### src/rtl/alu_pkg.sv
// alu_pkg -- shared definitions for the alu_exec execution block.
//   DATA_W      : datapath width (32)
//   SHAMT_W     : shift-amount width (5), taken from operand B low bits
//   alu_ctrl_e  : ALU control code encoding
//   state_e     : control FSM states (only used when ALU_MUL_EN is defined)
//   alu_simple(): single-cycle result for every code except MUL
package alu_pkg;

   localparam int DATA_W  = 32;
   localparam int SHAMT_W = 5;

   typedef enum logic [2:0] {
      ALU_AND = 3'b000,
      ALU_XOR = 3'b001,
      ALU_SLL = 3'b010,
      ALU_SRA = 3'b011,
      ALU_SUB = 3'b100,
      ALU_MUL = 3'b101,
      ALU_ADD = 3'b110,
      ALU_RSV = 3'b111
   } alu_ctrl_e;

   typedef enum logic {
      ST_IDLE = 1'b0,
      ST_MUL  = 1'b1
   } state_e;

   // MUL and the reserved code both return zero here; the top substitutes
   // the real product for MUL in whichever way the build provides it.
   function automatic logic [DATA_W-1:0] alu_simple(
      input alu_ctrl_e         op,
      input logic [DATA_W-1:0] a,
      input logic [DATA_W-1:0] b
   );
      logic [SHAMT_W-1:0] sh;
      logic [DATA_W-1:0]  r;
      sh = b[SHAMT_W-1:0];
      r  = '0;
      case (op)
         ALU_AND: r = a & b;
         ALU_XOR: r = a ^ b;
         ALU_SLL: r = a << sh;
         ALU_SRA: r = DATA_W'($signed(a) >>> sh);
         ALU_SUB: r = a - b;
         ALU_ADD: r = a + b;
         default: r = '0;
      endcase
      return r;
   endfunction

endpackage

### src/rtl/alu_mul_iter.sv
// alu_mul_iter -- 32-iteration shift-add multiplier (low 32 bits of A*B).
// Built only when ALU_MUL_EN is defined.
//   clk_i   : clock
//   rst_i   : synchronous active-high reset, aborts any run in progress
//   start_i : load operands and begin (counter cleared)
//   a_i/b_i : operands, sampled only when start_i is high
//   done_o  : high in the cycle whose rising edge performs the final iteration
//   prod_o  : product including that final iteration (valid while done_o)
module alu_mul_iter
   import alu_pkg::*;
(
   input  logic              clk_i,
   input  logic              rst_i,
   input  logic              start_i,
   input  logic [DATA_W-1:0] a_i,
   input  logic [DATA_W-1:0] b_i,
   output logic              done_o,
   output logic [DATA_W-1:0] prod_o
);

   logic [DATA_W-1:0]  mcand_q, mcand_d;
   logic [DATA_W-1:0]  mplier_q, mplier_d;
   logic [DATA_W-1:0]  acc_q, acc_d;
   logic [SHAMT_W-1:0] cnt_q, cnt_d;
   logic               busy_q, busy_d;
   logic [DATA_W-1:0]  partial;

   // Accumulator value after this cycle's iteration.
   assign partial = acc_q + (mplier_q[0] ? mcand_q : '0);
   // The last iteration runs with the counter at 31; its wrap to 0 is the finish.
   assign done_o  = busy_q && (cnt_q == SHAMT_W'(DATA_W - 1));
   assign prod_o  = partial;

   always_comb begin
      mcand_d  = mcand_q;
      mplier_d = mplier_q;
      acc_d    = acc_q;
      cnt_d    = cnt_q;
      busy_d   = busy_q;
      if (start_i) begin
         mcand_d  = a_i;
         mplier_d = b_i;
         acc_d    = '0;
         cnt_d    = '0;
         busy_d   = 1'b1;
      end else if (busy_q) begin
         acc_d    = partial;
         mcand_d  = mcand_q << 1;
         mplier_d = mplier_q >> 1;
         cnt_d    = cnt_q + 1'b1;
         if (done_o) begin
            busy_d = 1'b0;
         end
      end
   end

   always_ff @(posedge clk_i) begin
      if (rst_i) begin
         mcand_q  <= '0;
         mplier_q <= '0;
         acc_q    <= '0;
         cnt_q    <= '0;
         busy_q   <= 1'b0;
      end else begin
         mcand_q  <= mcand_d;
         mplier_q <= mplier_d;
         acc_q    <= acc_d;
         cnt_q    <= cnt_d;
         busy_q   <= busy_d;
      end
   end

endmodule

### src/rtl/alu_exec.sv
// alu_exec -- registered ALU execution stage with valid/ready handshake.
// Build option: define ALU_MUL_EN for a 32-cycle iterative multiplier
// (alu_mul_iter); otherwise MUL is a single-cycle combinational multiply.
//   clk_i     : clock
//   rst_i     : synchronous active-high reset
//   valid_i   : request, accepted on an edge where valid_i && ready_o
//   ready_o   : block can accept a request this cycle
//   ALUCtrl_i : operation code (alu_pkg::alu_ctrl_e)
//   data1_i   : operand A
//   data2_i   : operand B (bits [4:0] are the shift amount)
//   data_o    : registered result, held until the next result
//   valid_o   : one-cycle pulse marking a new data_o/zero_o
//   zero_o    : registered (data_o == 0)
module alu_exec
   import alu_pkg::*;
(
   input  logic              clk_i,
   input  logic              rst_i,
   input  logic              valid_i,
   output logic              ready_o,
   input  logic [2:0]        ALUCtrl_i,
   input  logic [DATA_W-1:0] data1_i,
   input  logic [DATA_W-1:0] data2_i,
   output logic [DATA_W-1:0] data_o,
   output logic              valid_o,
   output logic              zero_o
);

   logic [DATA_W-1:0] data_q, data_d;
   logic              valid_q, valid_d;
   logic              zero_q, zero_d;
   logic              accept;
   alu_ctrl_e         op;

   assign op     = alu_ctrl_e'(ALUCtrl_i);
   assign accept = valid_i && ready_o;

`ifdef ALU_MUL_EN
   state_e            state_q, state_d;
   logic              mul_start;
   logic              mul_done;
   logic [DATA_W-1:0] mul_prod;

   assign ready_o = (state_q == ST_IDLE) && !rst_i;

   alu_mul_iter u_mul (
      .clk_i   (clk_i),
      .rst_i   (rst_i),
      .start_i (mul_start),
      .a_i     (data1_i),
      .b_i     (data2_i),
      .done_o  (mul_done),
      .prod_o  (mul_prod)
   );

   always_comb begin
      data_d    = data_q;
      valid_d   = 1'b0;
      state_d   = state_q;
      mul_start = 1'b0;
      if (accept) begin
         if (op == ALU_MUL) begin
            mul_start = 1'b1;
            state_d   = ST_MUL;
         end else begin
            data_d  = alu_simple(op, data1_i, data2_i);
            valid_d = 1'b1;
         end
      end else if (state_q == ST_MUL && mul_done) begin
         data_d  = mul_prod;
         valid_d = 1'b1;
         state_d = ST_IDLE;
      end
      zero_d = (data_d == '0);
   end

   always_ff @(posedge clk_i) begin
      if (rst_i) begin
         state_q <= ST_IDLE;
      end else begin
         state_q <= state_d;
      end
   end
`else
   assign ready_o = !rst_i;

   always_comb begin
      data_d  = data_q;
      valid_d = 1'b0;
      if (accept) begin
         if (op == ALU_MUL) begin
            data_d = data1_i * data2_i;
         end else begin
            data_d = alu_simple(op, data1_i, data2_i);
         end
         valid_d = 1'b1;
      end
      zero_d = (data_d == '0);
   end
`endif

   always_ff @(posedge clk_i) begin
      if (rst_i) begin
         data_q  <= '0;
         valid_q <= 1'b0;
         zero_q  <= 1'b1;
      end else begin
         data_q  <= data_d;
         valid_q <= valid_d;
         zero_q  <= zero_d;
      end
   end

   assign data_o  = data_q;
   assign valid_o = valid_q;
   assign zero_o  = zero_q;

endmodule

### config.mk
export PLATFORM = ihp-sg13g2
export DESIGN_NAME = alu_exec
export DESIGN_NICKNAME = d
export VERILOG_FILES = /design/src/rtl/alu_pkg.sv /design/src/rtl/alu_mul_iter.sv /design/src/rtl/alu_exec.sv
export SDC_FILE = /design/constraint.sdc
export NUM_CORES = 2
export LEC_CHECK = 0
export ABC_CLOCK_PERIOD_IN_PS = 4250
export BUFFER_PORTS_ARGS = -buffer_cell sg13g2_buf_2
export CAP_MARGIN = 20
export CORE_MARGIN = 24
export CORE_UTILIZATION = 25
export DETAILED_ROUTE_END_ITERATION = 6
export SYNTH_ARGS = -nofsm -noshare
export SYNTH_HDL_FRONTEND = slang
export SYNTH_SLANG_ARGS = --single-unit
### constraint.sdc
create_clock -name clk_i -period 4.25 [get_ports clk_i]
set_clock_uncertainty 0.15 [all_clocks]
set_input_delay 0.2125 -clock clk_i [delete_from_list [all_inputs] [get_ports clk_i]]
set_output_delay 0.2125 -clock clk_i [all_outputs]
set_load 0.05 [all_outputs]
* Word-level counts from Yosys, hierarchy flattened
Index checks and enable logic that the tools add are counted.
** Cells by class
- Bitwise gates (word level) :: 2
- Add/sub/neg operators :: 2
- Reduce and logical (&&, ||, !) cells :: 4
- Multipliers :: 1
- Muxes and demuxes :: 4
- Shift-type cells :: 2
- Equality and inequality tests :: 6
** Operators by type and width (count)
- case mux 32 bit (6 select lines) :: 1
- two-way mux 32 bit :: 2
- adder 32 bit :: 1
- bitwise AND 32 bit :: 1
- logical NOT 32 bit :: 1
- multiplier 32 x 32 -> 32 bit :: 1
- << shifter 32 x 5 -> 32 bit :: 1
- >>> shifter 32 x 5 -> 32 bit :: 1
- subtractor 32 bit :: 1
- XOR 32 bit :: 1
- == test 3 bit, second input constant :: 3
- == test 3 x 2 -> 1 bit, second input constant :: 2
- == test 3 x 1 -> 1 bit, second input constant :: 1
- logical NOT 3 bit :: 1
- logical AND 1 bit :: 1
- logical NOT 1 bit :: 1
- two-way mux 1 bit :: 1
** Word-level totals
- Register bits after elaboration :: 34

* Longest topological paths before layout
- Depth in word-level cells :: 5
- Mapped depth :: 37
- Gate-level depth less buffers :: 27

* Least setup slack after synthesis
OpenSTA, ideal clock, no wires.
- Path kind :: input port to flip-flop
- Start :: input data1_i[1]
- End :: register zero_q, in the netlist zero_o
- Data required time :: 3.961 ns
- Setup slack :: -0.203 ns
- Stages on the path :: 34
- Data arrival time :: 4.164 ns
- Path buffers :: 7
- Path through :: buf_2 > buf_8 > nand4_1 > a21oi_2 > xor2_1 > xnor2_1 > and4_1 > buf_2 > nor4_2 > buf_4 > mux2_1 > a221oi_1 > and4_1 > buf_2 > o21ai_1 > a221oi_1 > o21ai_1 > a221oi_1 > a21oi_2 > o21ai_1 > a22oi_1 > o21ai_1 > and2_1 > buf_8 > o21ai_1 > a221oi_1 > or2_1 > buf_8 > xor2_1 > a221oi_1 > a21oi_1 > nor4_2 > nand4_1 > a221oi_1
** Between the ends
- Cells in the longest elaborated chain, start to end :: 5
- Elaborated cells on any way between the ends :: 11
** Ends and longest elaborated chain
- start, declared :: line alu_exec.sv:22 : input logic [DATA_W-1:0] data1_i,
- branches (longest 2 deep; another with multiplier 32 x 32 -> 32 bit)
- two-way mux 32 bit * :: line alu_exec.sv:91 : if (op == ALU_MUL) begin
- two-way mux 32 bit * :: line alu_exec.sv:90 : if (accept) begin
- logical NOT 32 bit * :: line alu_exec.sv:98 : zero_d = (data_d == '0);
- end signal, assigned :: line alu_exec.sv:110 : zero_q <= zero_d;
- end, declared :: line alu_exec.sv:31 : logic zero_q, zero_d;
Mark *: on every way between the ends.
A chain may end at the register's enable or synchronous reset.

* Worst setup path in the final report
- Start :: input data2_i[2]
- End :: register zero_q, in the netlist zero_o
** Between the ends
- Cells in the longest elaborated chain, start to end :: 5
- Elaborated cells on any way between the ends :: 11
** Ends and longest elaborated chain
- start, declared :: line alu_exec.sv:23 : input logic [DATA_W-1:0] data2_i,
- branches (longest 2 deep; another with multiplier 32 x 32 -> 32 bit)
- two-way mux 32 bit * :: line alu_exec.sv:91
- two-way mux 32 bit * :: line alu_exec.sv:90
- logical NOT 32 bit * :: line alu_exec.sv:98
Marked as above.

==> reports/metrics.yaml <==
grt_overflow: 0
drive_gt1_share_pct: 6.40
num_vias: 39000
violations: "setup timing"
grt_pass1_wl_mm: 245
grt_pass1_vias: 37400
cp-end-kind: "flip-flop"
vias_per_cell: 5.65
multi_input_area_mm2: 0.0466
fin_ws_ns: -0.903
status: "complete, but fails checks"
io_pins: 105
drv_fanout: 0
hold_viol_final: 0
fin_nets: 6971
ys_types: 38
die-area_mm2: 0.260
drv_cap: 0
crit_type: "in2reg"
max_freq_mhz: 194
slew_headroom_pct: 79.7
mostFrequentLayoutCell: "buf_1"
arrival_ns: 5.02
ys_seq_elements: 34
grt_use_total_pct: 7.66
drt-pass1-iter-count: 5
ant_nets: 0
worst_pin_slew_ns: 0.509
n_fill_cell: 14700
area_growth_pct: 27.7
initial_core_util_pct: 25.3
clk_latency_ns: 0.16
drtIter0Drc: 2566
num_rows: 121
wl_per_cell_um: 23.0
rsz0062_at_grt: "yes"
grt_max_degree: 9
final_area_mm2: 0.0682
port_buffers: 104
fin_crit_sh_pct: 121
die_y_um: 510
wl_mm: 159
grtUsagemetal3_pct: 12.5
synth.cell_area_mm2: 0.0534
n_antenna_cell: 0
die_x_um: 510
top_usage_layer: "Metal2"
clockBufferDepth: 2
grtUsagemetal2_pct: 18.5
final-seq-area_mm2: 0.00167
cp_slowest_cell: "a221oi_1"
crit_required_ns: 4.12
path_clk_slew_ns: 0.02
n_tap_cell: 0
synth-main-ff-cell: "dfrbpq_1"
drc: 0
grt.metal4_usage_pct: 0.205
place_congestion: 0.527
final_cells: 6905
syn_area_per_cell_um2: 10.6
fin_util_pct: 32.3
dp.cells: 6678
timing.final.max_slew_violations: 0
cts-root-buf: "buf_16"
final_cell_mix: "1939 x buf_1, 879 x nand2_1, 817 x xnor2_1"
worst-path-max-fanout: 8
fin_crit_ns: 5.15
place_area_mm2: 0.0653
postCtsHoldBufs: 0
startpoint_type: "input port"
setup_violations: 16
grt_antenna_before_repair: 3
core_area_mm2: 0.211
cts_sinks: 34
hpwl_mm: 137
cp_slowest_stage_delay_ns: 0.27
synth_cells: 5029
cts-htree-levels: 3
yosysWarnings: 1
cts_made_buffers: 9
hp-class: "reg2reg"
ys_seq_area_share_pct: 3.12
cts_tree: "built"
cell type report:
type,count,share of cell area [%]
flip-flops and latches,34,2.44
tie cells,34,0.362
repair buffers,2294,27.1
clock buffers,9,0.599
inverters,129,1.04
multi-input cells,4399,68.4
clock inverters,6,0.0479
through the flow:
step	setup WS, ns	setup TNS (ns)	hold slack (ns)
4_1_cts	-0.625	-5.77	0.176
5_1_grt	-1.24	-13.81	0.211
3_5_place_dp	-1.06	-9.75	0.179
6_report	-0.903	-8.04	0.185
3_3_place_gp	-0.928	-7.87	0.178
2_1_floorplan	-0.192	-0.320	0.261
cells in the mapped netlist, types with 5 or more instances:
library cell	number	area share, %
mux2_1	139	4.7
buf_4	23	0.63
nand4_1	77	1.6
nand3_1	69	1.2
o21ai_1	468	8.0
a22oi_1	90	1.8
xnor2_1	817	22
or4_1	5	0.14
a21oi_2	12	0.33
dfrbpq_1	34	3.1
a21o_1	92	2.2
a221oi_1	91	2.5
a21oi_1	332	5.6
nor2b_1	58	0.99
buf_2	77	1.3
buf_16	6	0.51
or2_1	131	2.2
xor2_1	247	6.7
buf_8	44	1.9
nand2b_1	91	1.5
nand3b_1	10	0.24
nor3_1	52	0.88
inv_1	128	1.3
nand2_1	886	12
mux4_1	11	0.79
nor4_1	20	0.41
and2_1	165	2.8
and3_1	25	0.59
or3_1	12	0.29
nand2_2	6	0.12
buf_1	316	4.3
nor2_1	474	6.4
and4_1	14	0.38
flip-flops by register name, indices dropped and copies added, names as in the netlist:
name,cells
data_o,32
valid_o,1
zero_o,1
cell families (layout without fill, tap and decap cells):
group / after synthesis / after routing / synth area share (%)
and+or+nand+nor: 2099 / 2099 / 32.0
AOI/OAI and AO/OA: 1086 / 1086 / 20.4
xor gates and xnor gates: 1064 / 1064 / 28.9
buffers and inverters: 595 / 2438 / 10.0
muxes: 150 / 150 / 5.51
DFF: 34 / 34 / 3.12
other: 1 / 34 / 0.0136
critical path, delay by kind of cell:
family	cells	cell delay, ns
and+or+nand+nor	11	1.32
muxes	1	0.15
AOI/OAI and AO/OA	12	1.62
xor gates and xnor gates	3	0.40
buffers and inverters	14	1.32
what timing repair did:
action	4_1_cts	5_1_grt
endpoints found under the hold margin	0	0
pin swaps	152	84
setup buffers	230	34
resized for setup	120	45
endpoints found under the setup margin	15	19
routing by layer:
metal / up-vias / wire length [µm]
Metal1: 20300 / -
Metal2: 17400 / 79500
Metal3: 1357 / 70100
Metal4: 29 / 8990
Metal5: - / 304
worst paths after layout:
check / end / depth (start not counted) / slack, ns / startpoint
worst max-delay path: zero_o / 41 / -0.90 / data2_i[2]
worst min-delay path: data_o[0] / 2 / 0.18 / data_o[0]
worst max register to register: zero_o / 17 / 1.70 / data_o[2]
worst min register to register: data_o[0] / 2 / 0.18 / data_o[0]
Power is left out: the tool's default activity adds up to more than one toggle a clock period on the data nets, which glitch-free logic cannot reach.
